--- src/rtl/atan2_sched_pkg.sv ---
// -----------------------------------------------------------------------------
// atan2_sched_pkg
// Shared types for the atan2 request scheduler:
//   ch_state_e : per-channel state (IDLE, BUSY, DONE)
//   tag_t      : result-routing tag (valid + channel index) carried alongside
//                the operands through the fixed-latency core
//   wrap_inc   : modulo-n increment used for the round-robin pointer
// -----------------------------------------------------------------------------
package atan2_sched_pkg;

   // The tag index is sized for the largest legal channel count (8), so the
   // struct is fixed-width no matter how the scheduler is parameterised.
   localparam int MAX_CHANNELS = 8;
   localparam int IDX_W        = $clog2(MAX_CHANNELS);

   typedef enum logic [1:0] {
      IDLE = 2'd0,
      BUSY = 2'd1,
      DONE = 2'd2
   } ch_state_e;

   typedef struct packed {
      logic             valid;
      logic [IDX_W-1:0] idx;
   } tag_t;

   function automatic int wrap_inc(input int idx, input int n);
      return (idx + 1 >= n) ? 0 : idx + 1;
   endfunction

endpackage

--- src/rtl/atan2_tag_pipe.sv ---
// -----------------------------------------------------------------------------
// atan2_tag_pipe
// DEPTH-stage shift register carrying a result-routing tag in lock-step with
// the operands travelling through the external atan2 core.
// Ports:
//   clk   : rising-edge clock
//   reset : synchronous active-low clear (drops every tag in flight)
//   tag_i : tag issued this cycle
//   tag_o : tag leaving the last stage
// -----------------------------------------------------------------------------
module atan2_tag_pipe
   import atan2_sched_pkg::*;
#(
   parameter int DEPTH = 26
) (
   input  logic clk,
   input  logic reset,
   input  tag_t tag_i,
   output tag_t tag_o
);

   logic             valid_q [DEPTH];
   logic [IDX_W-1:0] idx_q   [DEPTH];

   // NOTE: only the valid bits are cleared; the index payload is meaningless
   // while its valid bit is low, so the wide shift array needs no reset.
   always_ff @(posedge clk) begin
      if (!reset) begin
         for (int s = 0; s < DEPTH; s++) valid_q[s] <= 1'b0;
      end else begin
         valid_q[0] <= tag_i.valid;
         for (int s = 1; s < DEPTH; s++) valid_q[s] <= valid_q[s-1];
      end
   end

   always_ff @(posedge clk) begin
      idx_q[0] <= tag_i.idx;
      for (int s = 1; s < DEPTH; s++) idx_q[s] <= idx_q[s-1];
   end

   assign tag_o.valid = valid_q[DEPTH-1];
   assign tag_o.idx   = idx_q[DEPTH-1];

endmodule

--- src/rtl/atan2_sched.sv ---
// -----------------------------------------------------------------------------
// atan2_sched
// Round-robin scheduler sharing one fixed-latency atan2 core between CHANNELS
// requesters. Each channel has at most one operation in flight; its result is
// held in a per-channel register until consumed.
// Ports:
//   clk, reset               : clock, synchronous active-low reset
//   sink_valid/ready/x/y     : per-channel request handshake and operands
//   core_x, core_y           : registered operands to the shared core
//   core_res                 : core result, DELAY cycles after the operands
//   source_valid/ready       : per-channel result handshake
//   source                   : per-channel held result
//   busy                     : some channel has an operation in the core
// -----------------------------------------------------------------------------
module atan2_sched
   import atan2_sched_pkg::*;
#(
   parameter int WIDTH    = 16,
   parameter int DELAY    = 25,
   parameter int CHANNELS = 4
) (
   input  logic                                  clk,
   input  logic                                  reset,
   input  logic        [CHANNELS-1:0]            sink_valid,
   output logic        [CHANNELS-1:0]            sink_ready,
   input  logic signed [CHANNELS-1:0][WIDTH-1:0] sink_x,
   input  logic signed [CHANNELS-1:0][WIDTH-1:0] sink_y,
   output logic signed [WIDTH-1:0]               core_x,
   output logic signed [WIDTH-1:0]               core_y,
   input  logic signed [WIDTH-1:0]               core_res,
   output logic        [CHANNELS-1:0]            source_valid,
   input  logic        [CHANNELS-1:0]            source_ready,
   output logic signed [CHANNELS-1:0][WIDTH-1:0] source,
   output logic                                  busy
);

   localparam int PTR_W = $clog2(CHANNELS);

   ch_state_e                      state_q [CHANNELS];
   logic [PTR_W-1:0]               rr_ptr_q, rr_ptr_d;
   logic signed [WIDTH-1:0]        core_x_q, core_x_d;
   logic signed [WIDTH-1:0]        core_y_q, core_y_d;
   logic [CHANNELS-1:0][WIDTH-1:0] source_q;

   logic [CHANNELS-1:0] eligible;
   logic [CHANNELS-1:0] busy_vec;
   logic                grant_vld;
   logic [PTR_W-1:0]    grant_idx;
   logic [PTR_W-1:0]    cand_idx;
   int                  cand;
   logic                accept;
   tag_t                tag_issue;
   tag_t                tag_ret;

   // Per-channel status decode straight from the state registers.
   always_comb begin
      for (int i = 0; i < CHANNELS; i++) begin
         eligible[i]     = sink_valid[i] && (state_q[i] == IDLE);
         busy_vec[i]     = (state_q[i] == BUSY);
         source_valid[i] = (state_q[i] == DONE);
      end
   end

   // Round-robin search: first eligible channel at or after rr_ptr, wrapping.
   // NOTE: every variable gets a default before the loop so no latch is
   // inferred, and blocking '=' lets later iterations see the earlier hit.
   always_comb begin
      grant_vld = 1'b0;
      grant_idx = '0;
      cand      = 0;
      cand_idx  = '0;
      for (int k = 0; k < CHANNELS; k++) begin
         cand = int'(rr_ptr_q) + k;
         if (cand >= CHANNELS) cand = cand - CHANNELS;
         cand_idx = PTR_W'(cand);
         if (!grant_vld && eligible[cand_idx]) begin
            grant_vld = 1'b1;
            grant_idx = cand_idx;
         end
      end
   end

   // Nothing is offered while reset is asserted.
   assign accept = reset && grant_vld;

   always_comb begin
      sink_ready = '0;
      if (accept) sink_ready[grant_idx] = 1'b1;
   end

   always_comb begin
      rr_ptr_d = rr_ptr_q;
      core_x_d = '0;
      core_y_d = '0;
      if (accept) begin
         rr_ptr_d = PTR_W'(wrap_inc(int'(grant_idx), CHANNELS));
         core_x_d = sink_x[grant_idx];
         core_y_d = sink_y[grant_idx];
      end
   end

   assign tag_issue.valid = accept;
   assign tag_issue.idx   = IDX_W'(grant_idx);

   // DELAY+1 stages: the tag leaves the pipe in the same cycle core_res
   // presents the result of the operands loaded alongside it.
   atan2_tag_pipe #(
      .DEPTH (DELAY + 1)
   ) u_tag_pipe (
      .clk   (clk),
      .reset (reset),
      .tag_i (tag_issue),
      .tag_o (tag_ret)
   );

   // Channel FSMs, round-robin pointer, core operand registers, result slots.
   // NOTE: sequential state uses non-blocking '<=' so every register samples
   // the pre-edge values regardless of statement order.
   always_ff @(posedge clk) begin
      if (!reset) begin
         for (int i = 0; i < CHANNELS; i++) begin
            state_q[i]  <= IDLE;
            source_q[i] <= '0;
         end
         rr_ptr_q <= '0;
         core_x_q <= '0;
         core_y_q <= '0;
      end else begin
         rr_ptr_q <= rr_ptr_d;
         core_x_q <= core_x_d;
         core_y_q <= core_y_d;
         for (int i = 0; i < CHANNELS; i++) begin
            unique case (state_q[i])
               IDLE: begin
                  if (accept && (grant_idx == PTR_W'(i))) state_q[i] <= BUSY;
               end
               BUSY: begin
                  if (tag_ret.valid && (tag_ret.idx == IDX_W'(i))) begin
                     state_q[i]  <= DONE;
                     source_q[i] <= core_res;
                  end
               end
               DONE: begin
                  // Grant decode only looks at IDLE, so a channel released
                  // here is first offered on the following cycle.
                  if (source_ready[i]) state_q[i] <= IDLE;
               end
               default: state_q[i] <= IDLE;
            endcase
         end
      end
   end

   assign core_x = core_x_q;
   assign core_y = core_y_q;
   assign source = source_q;
   assign busy   = |busy_vec;

endmodule

--- config.mk ---
export PLATFORM = ihp-sg13g2
export DESIGN_NAME = atan2_sched
export DESIGN_NICKNAME = d
export VERILOG_FILES = /design/src/rtl/atan2_sched_pkg.sv /design/src/rtl/atan2_tag_pipe.sv /design/src/rtl/atan2_sched.sv
export SDC_FILE = /design/constraint.sdc
export NUM_CORES = 1
export LEC_CHECK = 0
export BUFFER_PORTS_ARGS = -buffer_cell sg13g2_buf_2
export CAP_MARGIN = 20
export CORE_MARGIN = 25
export CORE_UTILIZATION = 30
export DETAILED_ROUTE_END_ITERATION = 16
export GPL_ROUTABILITY_DRIVEN = 0
export GPL_TIMING_DRIVEN = 0
export PLACE_DENSITY_LB_ADDON = 0.08
export SLEW_MARGIN = 30
export SYNTH_ARGS = -nofsm -noshare
export SYNTH_HDL_FRONTEND = slang
export SYNTH_SLANG_ARGS = --single-unit
--- constraint.sdc ---
create_clock -name clk -period 1.51 [get_ports clk]
set_input_delay 0.0755 -clock clk [delete_from_list [all_inputs] [get_ports clk]]
set_output_delay 0.0755 -clock clk [all_outputs]
set_load 0.02 [all_outputs]
--- ihp-sg13g2_excerpts/config.mk ---
# From ihp-sg13g2/config.mk (excerpt)
# The design's config.mk overrides what is set with ?=.
export DONT_USE_CELLS += \
sg13g2_lgcp_1 \
sg13g2_sighold \
sg13g2_slgcp_1 \
sg13g2_dfrbp_2
export MIN_ROUTING_LAYER    ?= Metal2
export MAX_ROUTING_LAYER    ?= Metal5
--- ihp-sg13g2_excerpts/tech.lef ---
# From ihp-sg13g2/lef/sg13g2_tech.lef (excerpt)
LAYER Metal1
  TYPE ROUTING ;
  DIRECTION HORIZONTAL ;
  PITCH 0.42 ;
  WIDTH 0.16 ;
END Metal1
LAYER Metal2
  TYPE ROUTING ;
  DIRECTION VERTICAL ;
  PITCH 0.48 ;
  WIDTH 0.20 ;
END Metal2
LAYER Metal3
  TYPE ROUTING ;
  DIRECTION HORIZONTAL ;
  PITCH 0.42 ;
  WIDTH 0.20 ;
END Metal3
LAYER Metal4
  TYPE ROUTING ;
  DIRECTION VERTICAL ;
  PITCH 0.48 ;
  WIDTH 0.20 ;
END Metal4
LAYER Metal5
  TYPE ROUTING ;
  DIRECTION HORIZONTAL ;
  PITCH 0.42 ;
  WIDTH 0.20 ;
END Metal5
# From ihp-sg13g2/lef/sg13g2_stdcell.lef (excerpt)
SITE CoreSite
  CLASS CORE ;
  SIZE 0.48 BY 3.78 ;
END CoreSite
--- ihp-sg13g2_excerpts/setRC.tcl ---
# From ihp-sg13g2/setRC.tcl (excerpt)
# kohm/um and pF/um, for estimates until the routed wires are extracted.
set_layer_rc -layer Metal2 -resistance 2.53519E-03 -capacitance 1.69121E-04
set_layer_rc -layer Metal3 -resistance 1.54329E-03 -capacitance 1.82832E-04
set_layer_rc -layer Metal4 -resistance 6.31424E-04 -capacitance 1.66454E-04
set_layer_rc -layer Metal5 -resistance 6.84051E-04 -capacitance 8.57431E-05
set_wire_rc -signal -resistance 2.07259E-03 -capacitance 1.73072E-04
set_wire_rc -clock -resistance 2.48603E-03 -capacitance 1.44812E-04
--- ihp-sg13g2_excerpts/cells.lib ---
/* An excerpt, not the whole library; the values are those that the flow read. It holds, for a
   selection of cell families, the type with the most total area after synthesis of run 1. Some
   cells of the worst setup path after layout of run 1 are included. Some of that path's arcs have
   their delay table, in full. Other cells, attributes and tables are omitted. */
/* ihp-sg13g2/lib/sg13g2_stdcell_typ_1p20V_25C.lib */
library (sg13g2_stdcell_typ_1p20V_25C) {
  delay_model : table_lookup;
  capacitive_load_unit (1,pf);
  leakage_power_unit : "1pW";
  time_unit : "1ns";
  voltage_unit : "1V";
  nom_temperature : 25;
  nom_voltage : 1.2;
  operating_conditions (sg13g2_stdcell_typ_1p20V_25C) {
    process : 1;
    temperature : 25;
    voltage : 1.2;
  }
  lu_table_template (TIMING_DELAY_7x7ds1) {
    variable_1 : input_net_transition;
    variable_2 : total_output_net_capacitance;
  }
  cell (sg13g2_a21oi_1) {
    area : 9.072;
    cell_leakage_power : 114.477;
    pin (Y) {
      direction : "output";
      function : "!((A1*A2)+B1)";
    }
    pin (A1) {
      direction : "input";
      capacitance : 0.00301392;
    }
    pin (A2) {
      direction : "input";
      capacitance : 0.00304949;
    }
    pin (B1) {
      direction : "input";
      capacitance : 0.00287829;
    }
  }
  cell (sg13g2_buf_2) {
    area : 9.072;
    pin (X) {
      direction : "output";
      function : "A";
      timing () {
        related_pin : "A";
        timing_sense : positive_unate;
        timing_type : combinational;
        cell_rise (TIMING_DELAY_7x7ds1) {
          index_1 ("0.0186, 0.0966, 0.174, 0.3294, 0.6408, 1.263, 2.5074");
          index_2 ("0.001, 0.0468, 0.078, 0.1296, 0.216, 0.36, 0.6");
          values ( \
            "0.0560683, 0.126202, 0.169967, 0.241918, 0.362315, 0.562233, 0.895548", \
            "0.0935084, 0.164723, 0.20844, 0.280341, 0.400506, 0.601202, 0.934418", \
            "0.117733, 0.190429, 0.234213, 0.306203, 0.42641, 0.626761, 0.960431", \
            "0.152792, 0.229717, 0.272788, 0.344359, 0.46425, 0.664215, 0.997503", \
            "0.200937, 0.287749, 0.330368, 0.401223, 0.520785, 0.719891, 1.05289", \
            "0.26609, 0.368462, 0.411913, 0.48229, 0.601108, 0.800279, 1.13212", \
            "0.354724, 0.48041, 0.528316, 0.600564, 0.719995, 0.917843, 1.24889" \
          );
        }
      }
    }
    pin (A) {
      direction : "input";
      capacitance : 0.00261926;
    }
  }
  cell (sg13g2_dfrbpq_1) {
    area : 48.9888;
    cell_leakage_power : 510.516;
    pin (Q) {
      direction : "output";
      function : "IQ";
    }
    pin (CLK) {
      direction : "input";
      capacitance : 0.00276968;
    }
    pin (D) {
      direction : "input";
      capacitance : 0.00141962;
    }
    pin (RESET_B) {
      direction : "input";
      capacitance : 0.00508666;
    }
    ff (IQ,IQN) {
      clear : "RESET_B'";
      clocked_on : "CLK";
      next_state : "D";
    }
  }
  cell (sg13g2_nand2_1) {
    area : 7.2576;
    cell_leakage_power : 81.2456;
    pin (Y) {
      direction : "output";
      function : "!(A*B)";
    }
    pin (A) {
      direction : "input";
      capacitance : 0.00288593;
    }
    pin (B) {
      direction : "input";
      capacitance : 0.00297812;
    }
  }
  cell (sg13g2_nand2b_1) {
    area : 9.072;
    pin (Y) {
      direction : "output";
      function : "!(!A_N*B)";
      timing () {
        related_pin : "A_N";
        timing_sense : positive_unate;
        timing_type : combinational;
        cell_fall (TIMING_DELAY_7x7ds1) {
          index_1 ("0.0186, 0.0966, 0.174, 0.3294, 0.6408, 1.263, 2.5074");
          index_2 ("0.001, 0.0234, 0.039, 0.0648, 0.108, 0.18, 0.3");
          values ( \
            "0.0626503, 0.158686, 0.222765, 0.32854, 0.505194, 0.799829, 1.29049", \
            "0.0948581, 0.191487, 0.25572, 0.361616, 0.538731, 0.83314, 1.32399", \
            "0.11484, 0.211766, 0.276001, 0.381948, 0.558875, 0.853438, 1.34449", \
            "0.142651, 0.240671, 0.305152, 0.411212, 0.588038, 0.882696, 1.37386", \
            "0.179495, 0.280579, 0.34457, 0.450354, 0.627321, 0.922105, 1.41301", \
            "0.224471, 0.333789, 0.397423, 0.502937, 0.67897, 0.973889, 1.46451", \
            "0.27708, 0.403655, 0.467955, 0.573956, 0.750569, 1.04411, 1.53455" \
          );
        }
      }
    }
    pin (A_N) {
      direction : "input";
      capacitance : 0.00224218;
    }
    pin (B) {
      direction : "input";
      capacitance : 0.00302537;
    }
  }
  cell (sg13g2_nor2b_2) {
    area : 12.7008;
    pin (Y) {
      direction : "output";
      function : "!(A+!B_N)";
      timing () {
        related_pin : "A";
        timing_sense : negative_unate;
        timing_type : combinational;
        cell_rise (TIMING_DELAY_7x7ds1) {
          index_1 ("0.0186, 0.0966, 0.174, 0.3294, 0.6408, 1.263, 2.5074");
          index_2 ("0.001, 0.0468, 0.078, 0.1296, 0.216, 0.36, 0.6");
          values ( \
            "0.0307219, 0.166918, 0.257092, 0.405377, 0.653767, 1.06762, 1.75655", \
            "0.0513053, 0.202243, 0.292557, 0.441398, 0.690123, 1.10406, 1.79484", \
            "0.0617032, 0.235822, 0.327424, 0.476224, 0.724669, 1.13937, 1.82792", \
            "0.0761514, 0.293664, 0.394833, 0.548381, 0.797729, 1.21153, 1.90119", \
            "0.0947806, 0.380969, 0.505954, 0.681406, 0.944173, 1.36145, 2.05083", \
            "0.118572, 0.500238, 0.662401, 0.883606, 1.19224, 1.64553, 2.34493", \
            "0.148311, 0.654464, 0.874507, 1.16672, 1.56439, 2.11179, 2.89584" \
          );
        }
      }
    }
    pin (A) {
      direction : "input";
      capacitance : 0.00567165;
    }
    pin (B_N) {
      direction : "input";
      capacitance : 0.00268047;
    }
  }
}
# Cells and area after synthesis of run 1, for the excerpt's cell types
synth_cells_by_type:
  columns: ["cell_type", "count", "area_um2"]
  rows:
  - ["dfrbpq_1", 184, 9013.9]
  - ["a21oi_1", 134, 1215.6]
  - ["nand2_1", 120, 870.9]
  - ["nand2b_1", 51, 462.7]
  - ["buf_2", 9, 81.6]
  - ["nor2b_2", 4, 50.8]
  - ["types not in the excerpt (21)", 207, 1937.6]
  - ["all cells", 709, 13633.3]

# Cell delays on the worst setup path of the routed design of run 1
# Loads are pin plus wire capacitance. Wire resistance can move a delay away from a plain table lookup.
layout_path_start:
  path_type: "register to output"
  launch_clock_arrival_ns: 0.3630
layout_path_arcs:
  columns: ["cell_type", "pins", "edge_in_out", "input_wire_delay_ns", "in_slew_ns", "fanout", "output_load_pF", "cell_delay_ns"]
  rows:
  - ["dfrbpq_1", "CLK->Q", "rise->fall", 0.0000, 0.0283, 4, 0.0209, 0.2076]
  - ["nor2b_2", "A->Y", "fall->rise", 0.0003, 0.0719, 5, 0.0246, 0.1200]
  - ["a22oi_1", "A1->Y", "rise->fall", 0.0003, 0.1212, 3, 0.0127, 0.1405]
  - ["buf_2", "A->X", "fall->fall", 0.0001, 0.1076, 2, 0.0104, 0.1137]
  - ["nand2_1", "B->Y", "fall->rise", 0.0001, 0.0312, 3, 0.0152, 0.0728]
  - ["nand2_2", "B->Y", "rise->fall", 0.0001, 0.0973, 2, 0.0098, 0.0791]
  - ["nand2b_1", "A_N->Y", "fall->fall", 0.0002, 0.0658, 2, 0.0082, 0.1130]
  - ["nor2_1", "B->Y", "fall->rise", 0.0001, 0.0624, 1, 0.0032, 0.0617]
  - ["buf_2", "A->X", "rise->rise", 0.0000, 0.0520, 1, 0.0335, 0.1216]
layout_path_end:
  arrival_time_ns: 1.3954
  required_ns: 1.4345
  slack_ns: 0.0391

==> results of run 1 <==
cell families (layout without fill, tap and decap cells):
group / Yosys count / after routing / share of synthesized area, %
simple gates: 237 / 237 / 14.5
compound gates: 188 / 188 / 14.0
flops: 184 / 184 / 66.1
buf+inv: 99 / 621 / 5.39
other cells: 1 / 184 / 0.0532
worst max-delay path, stage by stage, from the launching register on:
cell and delay (ps):
dfrbpq_1 210, nor2b_2 120, a22oi_1 140, buf_2 110, nand2_1 70, nand2_2 80, nand2b_1 110, nor2_1 60
buf_2 120
cell usage after synthesis (all sizes together):
master	n
dfrbpq	184
a21oi	135
nand2	121
inv	52
nand2b	51
buf	47
a221oi	34
and2	28
o21ai	15
nor2b	10
nor2	9
nor3	7
a22oi	4
nand3	4
nor4	3
nand4	2
or3	2
tiehi	1
flip-flops by register name, summed over array words and instances, names as in the netlist:
signal              count
u_tag_pipe.valid_q     26
core_y                 16
u_tag_pipe.idx_q       52
state_q                 8
rr_ptr_q                2
source                 64
core_x                 16
stage by stage:
stage               power [W]  instance area [µm²]  instances  setup slack [ps]
floorplan             0.00883                15000        892               407
global placement      0.00954                17300       1149              83.7
detailed placement    0.00958                17600       1189              -174
CTS                    0.0146                21600       1398             -7.64
global route           0.0152                21800       1414             -91.4
finish                 0.0146                21800       1414              39.1
worst min-delay path by stage:
stage / from / to / slack (ps) / cells past startpoint
5_1_grt: reset / u_tag_pipe.valid_q[12][0]$_SDFF_PN0_ / 30 / 3
6_report: reset / u_tag_pipe.valid_q[12][0]$_SDFF_PN0_ / 80 / 3
3_3_place_gp: u_tag_pipe.idx_q[0][30]$_DFF_P_ / u_tag_pipe.idx_q[0][33]$_DFF_P_ / 180 / 0
3_5_place_dp: u_tag_pipe.idx_q[0][36]$_DFF_P_ / u_tag_pipe.idx_q[0][39]$_DFF_P_ / 180 / 0
2_1_floorplan: core_res[0] / source[0]$_SDFFE_PN0P_ / 180 / 2
4_1_cts: reset / u_tag_pipe.valid_q[9][0]$_SDFF_PN0_ / 20 / 3
power groups by stage:
stage / clock, W / combinational (W) / sequential (W)
5_1_grt: 0.00507 / 0.00219 / 0.00795
3_5_place_dp: 0 / 0.00163 / 0.00795
3_3_place_gp: 0 / 0.00160 / 0.00795
4_1_cts: 0.00483 / 0.00189 / 0.00790
6_report: 0.00472 / 0.00201 / 0.00789
2_1_floorplan: 0 / 0.000807 / 0.00802
cell usage in the layout, fill, tap and decap left out, types with 8 or more instances in the layout:
cell type	count
inv_1	54
a21oi_1	133
dlygate4sd3_1	149
buf_4	13
and2_1	28
buf_16	16
nand2b_1	51
buf_8	37
tiehi	184
buf_1	67
nand2_1	117
o21ai_1	15
buf_2	279
nor2_1	8
dfrbpq_1	181
a221oi_1	34
cell type report:
type / count / share of cell area [%]
clock buffer: 49 / 6.89
tie: 184 / 6.12
multi-input combinational: 425 / 17.8
inverter: 52 / 1.38
sequential: 184 / 41.3
clock inverter: 8 / 0.199
buffer: 45 / 1.92
timing repair buffer: 467 / 24.3
metal layers:
metal | global-route usage, % | up-vias | share of wire [%]
Metal4 | 0.944 | 4 | 5.6
Metal2 | 17.7 | 3174 | 48
Metal5 | 0 | - | 0.0048
Metal1 | - | 3741 | -
Metal3 | 13.4 | 236 | 46
what timing repair did:
| action | 4_1_cts | 5_1_grt |
|---|---|---|
| pin swaps | 8 | 20 |
| hold endpoints to repair | 101 | 0 |
| endpoints found under the setup margin | 13 | 60 |
| gates resized for setup | 10 | 32 |
| setup buffers | 4 | 17 |
| hold buffers | 149 | 0 |
==> out/results.txt, run 1 <==
final-report setup violation count - 0
die width - 263 µm
area delta synth->final - 60.1%
Ys Warns - 2
Register Area - 9020 µm²
critical path endpoint category - output pin
#FFs+latches synth - 184
post-synthesis sequential area ratio - 66.1%
Initial Utilization - 30.3%
CP Max Fanout - 5
Port Buffers - 257
tapcells inserted - 0
Vias - 7155
number of max-fanout violations in the final report - 1
aggregate global routing overflow - 0
Layout Utilization - 48.5%
core area - 45000 µm²
GRT Util Overall - 7.87%
pin count of the biggest net entering global routing - 17
max-cap violations - 0
syn avg cell area - 19.2 µm²
post-synth top area share - 66.1%
status - complete, but fails checks
internal power - 0.0118 W
Worst slew margin - 90.4%
1st-iter DRT viols - 454
first-pass GRT wire length - 59.9 mm
IO Count - 259
CTS tree - built
synthesized instance count - 709
CTS Root Cell - buf_8
Die Y-Extent - 263 µm
top cells by area, synth - dfrbpq_1 66%, a21oi_1 8.9%, nand2_1 6.4%, a221oi_1 3.6%, nand2b_1 3.4%
Worst Skew - 12.5 ps
initial antenna violation count - 0
switching share of power - 19.2%
Peak supply drop - 6.27 mV
routed wire length - 41.4 mm
setup TNS - 0 ps
Clock Power Share - 32.3%
reg-to-reg slack, setup - 60 ps
Final #Nets - 1562
post-DP HPWL - 29.8 mm
area leader, netlist - dfrbpq_1
clock sinks - 184
final hold vios - 0
sequential power share - 54.0%
drt pass-1 iters - 5
Yosys cell types - 27
P_sw - 0.00280 W
Vias/cell - 5.06
die area - 69300 µm²
# diodes - 0
Bufs on Longest Clock Path - 3
H-tree depth - 5
unrepaired setup endpoints after global routing - true
Worst Reg-to-Reg Cells - 9
Setup CP Type - reg2out
Synth Cell Area - 13600 µm²
post-DR wirelength/cell - 29.3 µm
Row Count - 56
WP data required - 1430 ps
DR DRC count - 0
Metal4 WL - 2.34 mm
min Tclk post-route - 1470 ps
total CTS buffers - 49
fmax - 0.680 GHz
WL Metal2 - 20.0 mm
Setup crit end - sink_ready[0]
R2R Path Start - state_q[3][0]$_SDFFCE_PP0P_
PwrDens - 670 nW/µm²
Multi-input gate area - 3890 µm²
terminus of the critical flop-to-flop path - core_x[13]$_SDFF_PN0_
failing checks - max-fanout violations
Hold Crit Class - in2reg
final slew viol count - 0
Comb power frac - 13.8%
worst skew pair latency - 370 ps
CP Launch Type - flip-flop
share of post-route cells with drive strength above 1 - 26.0%
wire length on Metal3 - 19.1 mm
Crit path arrival time - 1400 ps
critical path startpoint - state_q[3][0]$_SDFFCE_PP0P_
leakage - 1610 nW
fin crit share - 97.4%
vias in the first global route - 7742
Reg clk slew, reported paths - 30 ps
Worst-Margin Slew - 241 ps
Filler Cell Count - 2589
DRT antenna net count - 0
worst hold slack - 79.5 ps
Power figures use the tool's default switching activity.
==> run 2, diff against run 1 <==
--- a/config.mk
+++ b/config.mk
@@ -7,13 +7,13 @@
 export LEC_CHECK = 0
 export BUFFER_PORTS_ARGS = -buffer_cell sg13g2_buf_2
 export CAP_MARGIN = 20
+export CORE_ASPECT_RATIO = 0.7
 export CORE_MARGIN = 25
 export CORE_UTILIZATION = 30
 export DETAILED_ROUTE_END_ITERATION = 16
 export GPL_ROUTABILITY_DRIVEN = 0
 export GPL_TIMING_DRIVEN = 0
 export PLACE_DENSITY_LB_ADDON = 0.08
-export SLEW_MARGIN = 30
 export SYNTH_ARGS = -nofsm -noshare
 export SYNTH_HDL_FRONTEND = slang
 export SYNTH_SLANG_ARGS = --single-unit
==> out/results.txt, run 2 (synthesized netlist as in run 1, its figures left out) <==
status - complete, but fails checks (unchanged)
failing checks - max-fanout violations, negative setup slack (was max-fanout violations)
CTS Root Cell - buf_8 (unchanged)
Initial Utilization - 30.9% (was 30.3%)
Hold Crit Class - reg2reg (was in2reg)
CP max-delay cell - dfrbpq_2 (was dfrbpq_1)
GRT Util Overall - 7.91% (was 7.87%)
fin crit share - 102% (was 97.4%)
H-tree depth - 5 (unchanged)
CP Max Fanout - 5 (unchanged)
number of max-fanout violations in the final report - 1 (unchanged)
Largest register FFs - 64 (unchanged)
die area - 69600 µm² (was 69300 µm²)
CTS tree - built (unchanged)
Row Count - 46 (was 56)
die width - 305 µm (was 263 µm)
P_sw - 0.00284 W (was 0.00280 W)
routed wire length - 42.6 mm (was 41.4 mm)
Filler Cell Count - 2494 (was 2589)
setup TNS - -40.3 ps (was 0 ps)
most frequent cells in the layout - 281 x buf_2, 184 x tiehi, 181 x dfrbpq_1, 149 x dlygate4sd3_1, 134 x a21oi_1 (was 279 x buf_2, 184 x tiehi, 181 x dfrbpq_1, 149 x dlygate4sd3_1, 133 x a21oi_1)
Peak supply drop - 11.2 mV (was 6.27 mV)
worst path bufs/invs - 2 (unchanged)
max-cap violations - 0 (unchanged)
Reg clk slew, reported paths - 30 ps (about the same)
final slew viol count - 0 (unchanged)
PwrDens - 670 nW/µm² (about the same)
final-report setup violation count - 2 (was 0)
drt pass-1 iters - 4 (was 5)
core area - 44200 µm² (was 45000 µm²)
aggregate global routing overflow - 0 (unchanged)
most common cell after layout, fill and taps aside - buf_2 (unchanged)
Crit path arrival time - 1460 ps (was 1400 ps)
Clock Power Share - 32.0% (was 32.3%)
Post-DP Area - 17600 µm² (unchanged)
dpl cells - 1189 (unchanged)
Multi-input gate area - 3890 µm² (about the same)
vias in the first global route - 7618 (was 7742)
sequential power share - 53.6% (was 54.0%)
share of post-route cells with drive strength above 1 - 26.3% (was 26.0%)
fmax - 0.652 GHz (was 0.680 GHz)
CP cell instances - nor2b_2, nand3_1, a21oi_1, or3_1, nand4_1, inv_2, buf_8 (was nor2b_2, a22oi_1, buf_2, nand2_1, nand2_2, nand2b_1, nor2_1, buf_2)
critical path endpoint category - output pin (unchanged)
Port Buffers - 257 (unchanged)
clock sinks - 184 (unchanged)
internal power - 0.0119 W (was 0.0118 W)
min Tclk post-route - 1530 ps (was 1470 ps)
final hold vios - 0 (unchanged)
Layout Utilization - 49.8% (was 48.5%)
CP Launch Type - flip-flop (unchanged)
post-DP HPWL - 30.7 mm (was 29.8 mm)
pin count of the biggest net entering global routing - 17 (unchanged)
# diodes - 0 (unchanged)
final worst slack - -24.9 ps (was 39.1 ps)
Comb power frac - 14.4% (was 13.8%)
first-pass GRT wire length - 60.3 mm (was 59.9 mm)
WP data required - 1430 ps (about the same)
worst skew pair latency - 370 ps (about the same)
Vias - 7187 (was 7155)
area delta synth->final - 61.3% (was 60.1%)
switching share of power - 19.3% (was 19.2%)
DRT antenna net count - 0 (unchanged)
CP top delay family - simple AND/OR/NAND/NOR gates (unchanged)
Worst-Margin Slew - 272 ps (was 241 ps)
tapcells inserted - 0 (unchanged)
unrepaired setup endpoints after global routing - true (unchanged)
post-DR wirelength/cell - 29.8 µm (was 29.3 µm)
Vias/cell - 5.04 (was 5.06)
leakage - 1560 nW (was 1610 nW)
IO Count - 259 (unchanged)
fin cells - 1427 (was 1414)
DR DRC count - 0 (unchanged)
Worst slew margin - 89.2% (was 90.4%)
Setup CP Type - reg2out (unchanged)
Bufs on Longest Clock Path - 3 (unchanged)
Max stage delay on crit path - 200 ps (was 210 ps)
Design Area, Final - 22000 µm² (was 21800 µm²)
Die Y-Extent - 228 µm (was 263 µm)
Register Area - 9020 µm² (unchanged)
initial antenna violation count - 0 (unchanged)
total CTS buffers - 49 (unchanged)
Final #Nets - 1575 (was 1562)
1st-iter DRT viols - 322 (was 454)
Worst Skew - 6.13 ps (was 12.5 ps)
[run 2: per-stage QoR]
step / power, W / setup WS, ps / hold slack (ps)
detailed placement: 0.00961 / -350 / 184
global placement: 0.00955 / -3.53 / 184
CTS: 0.0147 / -5.90 / 182
floorplan: 0.00883 / 407 / 181
finish: 0.0147 / -24.9 / 190
global route: 0.0153 / -165 / 190
[run 2: worst paths after layout]
check / startpoint / endpoint / slack (ps) / cells past startpoint
setup reg to reg: state_q[3][0]$_SDFFCE_PP0P_ / core_x[15]$_SDFF_PN0_ / 50 / 10
setup / recovery: state_q[0][1]$_SDFFCE_PP0P_ / sink_ready[2] / -20 / 7
hold / removal: u_tag_pipe.idx_q[0][31]$_DFF_P_ / u_tag_pipe.idx_q[0][34]$_DFF_P_ / 190 / 0
hold reg to reg: u_tag_pipe.idx_q[0][31]$_DFF_P_ / u_tag_pipe.idx_q[0][34]$_DFF_P_ / 190 / 0
[run 2: what timing repair did]
item,CTS,global route
resized for setup,30,22
setup endpoints to repair,23,72
hold endpoints to repair,101,0
pin swaps,12,37
cloned,0,0
hold buffers,149,0
setup buffers,10,22
[run 2: worst register-to-register path: cells and delay by family, from the launching register on]
kind,cells,stage delay (ps)
buffers and inverters,4,380
AND/OR/NAND/NOR,2,180
flip-flops,1,200
AO/OA/AOI/OAI,4,590
[run 2: cell type report]
cell class              count  area share (%)
plain buffers              47            2.10
clock buffers              49            6.84
clock inverters             8           0.198
inverters                  52            1.38
multi-input cells         425            17.7
flip-flops and latches    184            41.0
tie cells                 184            6.07
repair buffers            478            24.7
[run 2: per-layer routing]
| layer | vias to the layer above | GRT usage [%] | wire length [µm] |
|---|---|---|---|
| Metal1 | 3768 | - | - |
| Metal2 | 3226 | 18.5 | 21400 |
| Metal3 | 191 | 13.4 | 19700 |
| Metal4 | 2 | 0.361 | 1460 |
| Metal5 | - | 0 | 36 |
[run 2: power groups by stage]
stage / clock network [W] / registers, W / logic [W]
finish: 0.00472 / 0.00789 / 0.00212
global route: 0.00501 / 0.00794 / 0.00231
CTS: 0.00481 / 0.00791 / 0.00198
detailed placement: 0 / 0.00796 / 0.00166
global placement: 0 / 0.00795 / 0.00160
floorplan: 0 / 0.00802 / 0.000807
==> run 3, diff against run 2 <==
--- a/config.mk
+++ b/config.mk
@@ -5,6 +5,7 @@
 export SDC_FILE = /design/constraint.sdc
 export NUM_CORES = 1
 export LEC_CHECK = 0
+export ABC_AREA = 1
 export BUFFER_PORTS_ARGS = -buffer_cell sg13g2_buf_2
 export CAP_MARGIN = 20
 export CORE_ASPECT_RATIO = 0.7
==> out/results.txt, run 3 <==
status - complete, but fails checks (unchanged)
failing checks - max-fanout violations, negative setup slack (unchanged)
number of max-fanout violations in the final report - 1 (unchanged)
initial antenna violation count - 0 (unchanged)
most instantiated library cell after synthesis - dfrbpq_1 (unchanged)
Worst Skew - 7.60 ps (was 6.13 ps)
final worst slack - -300 ps (was -24.9 ps)
Synth Cell Area - 14600 µm² (was 13600 µm²)
fin crit share - 120% (was 102%)
pin count of the biggest net entering global routing - 17 (unchanged)
# diodes - 0 (unchanged)
min Tclk post-route - 1810 ps (was 1530 ps)
clock sinks - 184 (unchanged)
post-DR wirelength/cell - 27.4 µm (was 29.8 µm)
routed wire length - 43.4 mm (was 42.6 mm)
Max stage delay on crit path - 220 ps (was 200 ps)
Hold Crit Class - in2reg (was reg2reg)
Peak supply drop - 22.4 mV (was 11.2 mV)
Power, Total - 0.0238 W (was 0.0147 W)
most frequent cells in the layout - 264 x buf_2, 184 x tiehi, 181 x dfrbpq_1, 145 x dlygate4sd3_1, 115 x nand2_1 (was 281 x buf_2, 184 x tiehi, 181 x dfrbpq_1, 149 x dlygate4sd3_1, 134 x a21oi_1)
vias in the first global route - 7981 (was 7618)
Post-DP Area - 18500 µm² (was 17600 µm²)
WP data required - 1430 ps (about the same)
H-tree depth - 5 (unchanged)
Row Count - 48 (was 46)
CTS Root Cell - buf_8 (unchanged)
terminus of the critical flop-to-flop path - core_y[1]$_SDFF_PN0_ (was core_x[15]$_SDFF_PN0_)
Worst-Margin Slew - 331 ps (was 272 ps)
first-pass GRT wire length - 61.5 mm (was 60.3 mm)
core area - 47600 µm² (was 44200 µm²)
Post-synth top cells - 184 x dfrbpq_1, 172 x nand2_1, 93 x inv_1 (was 184 x dfrbpq_1, 134 x a21oi_1, 120 x nand2_1)
Worst Reg-to-Reg Cells - 18 (was 10)
GRT Util Overall - 7.58% (was 7.91%)
Multi-input gate area - 4810 µm² (was 3890 µm²)
1st-iter DRT viols - 421 (was 322)
Die Y-Extent - 234 µm (was 228 µm)
top cells by area, synth - dfrbpq_1 62%, nand2_1 8.6%, nand3_1 5.6%, o21ai_1 4.5%, inv_1 3.5% (was dfrbpq_1 66%, a21oi_1 8.9%, nand2_1 6.4%, a221oi_1 3.6%, nand2b_1 3.4%)
Initial Utilization - 30.6% (was 30.9%)
reg-to-reg slack, setup - -270 ps (was 50 ps)
share of post-route cells with drive strength above 1 - 34.0% (was 26.3%)
DRT antenna net count - 0 (unchanged)
DR DRC count - 0 (unchanged)
Worst Hold Launch - sink_y[44] (was u_tag_pipe.idx_q[0][31]$_DFF_P_)
worst hold slack - 26.7 ps (was 190 ps)
Vias/cell - 4.83 (was 5.04)
CTS tree - built (unchanged)
die area - 73500 µm² (was 69600 µm²)
most common cell after layout, fill and taps aside - buf_2 (unchanged)
synthesized instance count - 842 (was 709)
Design Area, Final - 24500 µm² (was 22000 µm²)
Port Buffers - 257 (unchanged)
tapcells inserted - 0 (unchanged)
PwrDens - 972 nW/µm² (was 670 nW/µm²)
Final #Nets - 1732 (was 1575)
final hold vios - 0 (unchanged)
Ys Warns - 2 (unchanged)
setup TNS - -8850 ps (was -40.3 ps)
critical path startpoint - rr_ptr_q[0]$_SDFFE_PN0P_ (was state_q[0][1]$_SDFFCE_PP0P_)
IO Count - 259 (unchanged)
critical path endpoint category - output pin (unchanged)
#FFs+latches synth - 184 (unchanged)
post-synth top area share - 61.9% (was 66.1%)
final slew viol count - 0 (unchanged)
max-cap violations - 0 (unchanged)
total CTS buffers - 49 (unchanged)
CP Launch Type - flip-flop (unchanged)
Largest register FFs - 64 (unchanged)
leakage - 1670 nW (was 1560 nW)
syn avg cell area - 17.3 µm² (was 19.2 µm²)
unrepaired setup endpoints after global routing - true (unchanged)
Main synth FF type - dfrbpq_1 (unchanged)
post-DP HPWL - 31.6 mm (was 30.7 mm)
area delta synth->final - 68.2% (was 61.3%)
Bufs on Longest Clock Path - 3 (unchanged)
Reg clk slew, reported paths - 30 ps (about the same)
area leader, netlist - dfrbpq_1 (unchanged)
final-report setup violation count - 43 (was 2)
post-synthesis sequential area ratio - 61.9% (was 66.1%)
Setup CP Type - reg2out (unchanged)
Setup crit end - sink_ready[3] (was sink_ready[2])
fmax - 0.553 GHz (was 0.652 GHz)
aggregate global routing overflow - 0 (unchanged)
CP Max Fanout - 8 (was 5)
R2R Path Start - rr_ptr_q[0]$_SDFFE_PN0P_ (was state_q[3][0]$_SDFFCE_PP0P_)
Register Area - 9020 µm² (unchanged)
CP cell instances - buf_16, xnor2_1, buf_2, nand3_1, nand2_2, nand3b_1, nor2b_2, buf_8, nor2_2, buf_2, nand2_2, inv_2, buf_8 (was nor2b_2, nand3_1, a21oi_1, or3_1, nand4_1, inv_2, buf_8)
Crit path arrival time - 1730 ps (was 1460 ps)
Vias - 7646 (was 7187)
Yosys cell types - 28 (was 27)
Filler Cell Count - 2637 (was 2494)
drt pass-1 iters - 6 (was 4)
Place WS - -751 ps (was -350 ps)
die width - 313 µm (was 305 µm)
CP max-delay cell - dfrbpq_2 (unchanged)
worst skew pair latency - 370 ps (about the same)
Worst slew margin - 86.8% (was 89.2%)
-- run 3: cell count changes after synthesis, sizes merged, moves of 3 or more --
cell	delta
inv	+43
and2	-28
nor2	+40
nand2	+86
nor3	-7
nor2b	+23
a22oi	-4
o21ai	+57
a21oi	-86
a21o	+3
a221oi	-33
nand2b	-50
nand3	+86
-- run 3: kinds of logic (layout without fill, tap and decap cells) --
family,count (synthesis),count (layout),share of synthesized area [%]
AO/OA/AOI/OAI,125,125,7.89
other,1,184,0.0498
XOR/XNOR,1,1,0.0996
AND/OR/NAND/NOR,387,387,22.8
flip-flops,184,184,61.9
buffers and inverters,144,703,7.31
-- run 3: stage by stage --
stage | util, % | instances
3_5_place_dp | 38.9 | 1325
5_1_grt | 51.5 | 1584
2_1_floorplan | - | 1025
3_3_place_gp | 38.3 | 1282
4_1_cts | 50.5 | 1575
6_report | 51.5 | 1584
-- run 3: layer usage --
layer / vias to the layer above / GRT usage [%] / wire length, µm / part of all wire, %
Metal4: 0 / 0.228 / 1140 / 2.6
Metal2: 3367 / 18.3 / 23100 / 53
Metal1: 4123 / - / - / -
Metal5: - / 0 / 0 / 0
Metal3: 156 / 12.4 / 19100 / 44
-- run 3: critical path: cells and delay by family, from the launching register on --
family,cells,cell delay [ps]
XOR/XNOR,1,110
buffers and inverters,6,520
flip-flops,1,220
AND/OR/NAND/NOR,6,510
-- run 3: layout make-up --
type	instances	share of cell area, %
timing repair buffer	508	26.6
sequential	184	36.8
tie	184	5.45
clock buffer	49	6.14
clock inverter	8	0.178
buffer	43	2.95
inverter	95	2.22
multi-input combinational	513	19.6
-- run 3: timing repair --
action                     4_1_cts  5_1_grt
setup endpoints to repair       56       57
hold endpoints to repair        96        0
hold buffers                   145        0
pin swaps                       31       43
resized for setup              186       62
setup buffers                   55       20
-- run 3: power breakdown --
group / total (W) / switching [W] / internal, W
Combinational: 0.0109 / 0.00478 / 0.00611
Sequential: 0.00823 / 0.000168 / 0.00807
Clock: 0.00470 / 0.00154 / 0.00316
Total: 0.0238 / 0.00649 / 0.0173
-- run 3: how the worst min path moves through the flow --
stage,endpoint,slack [ps],cells past startpoint
after floorplan,u_tag_pipe.idx_q[0][10]$_DFF_P_,180,0
after global placement,u_tag_pipe.idx_q[1][27]$_DFF_P_,180,0
after detailed placement,u_tag_pipe.idx_q[1][27]$_DFF_P_,180,0
after CTS,core_y[12]$_SDFF_PN0_,7,5
after global routing,state_q[3][1]$_SDFFCE_PP0P_,20,5
final,core_y[12]$_SDFF_PN0_,30,5
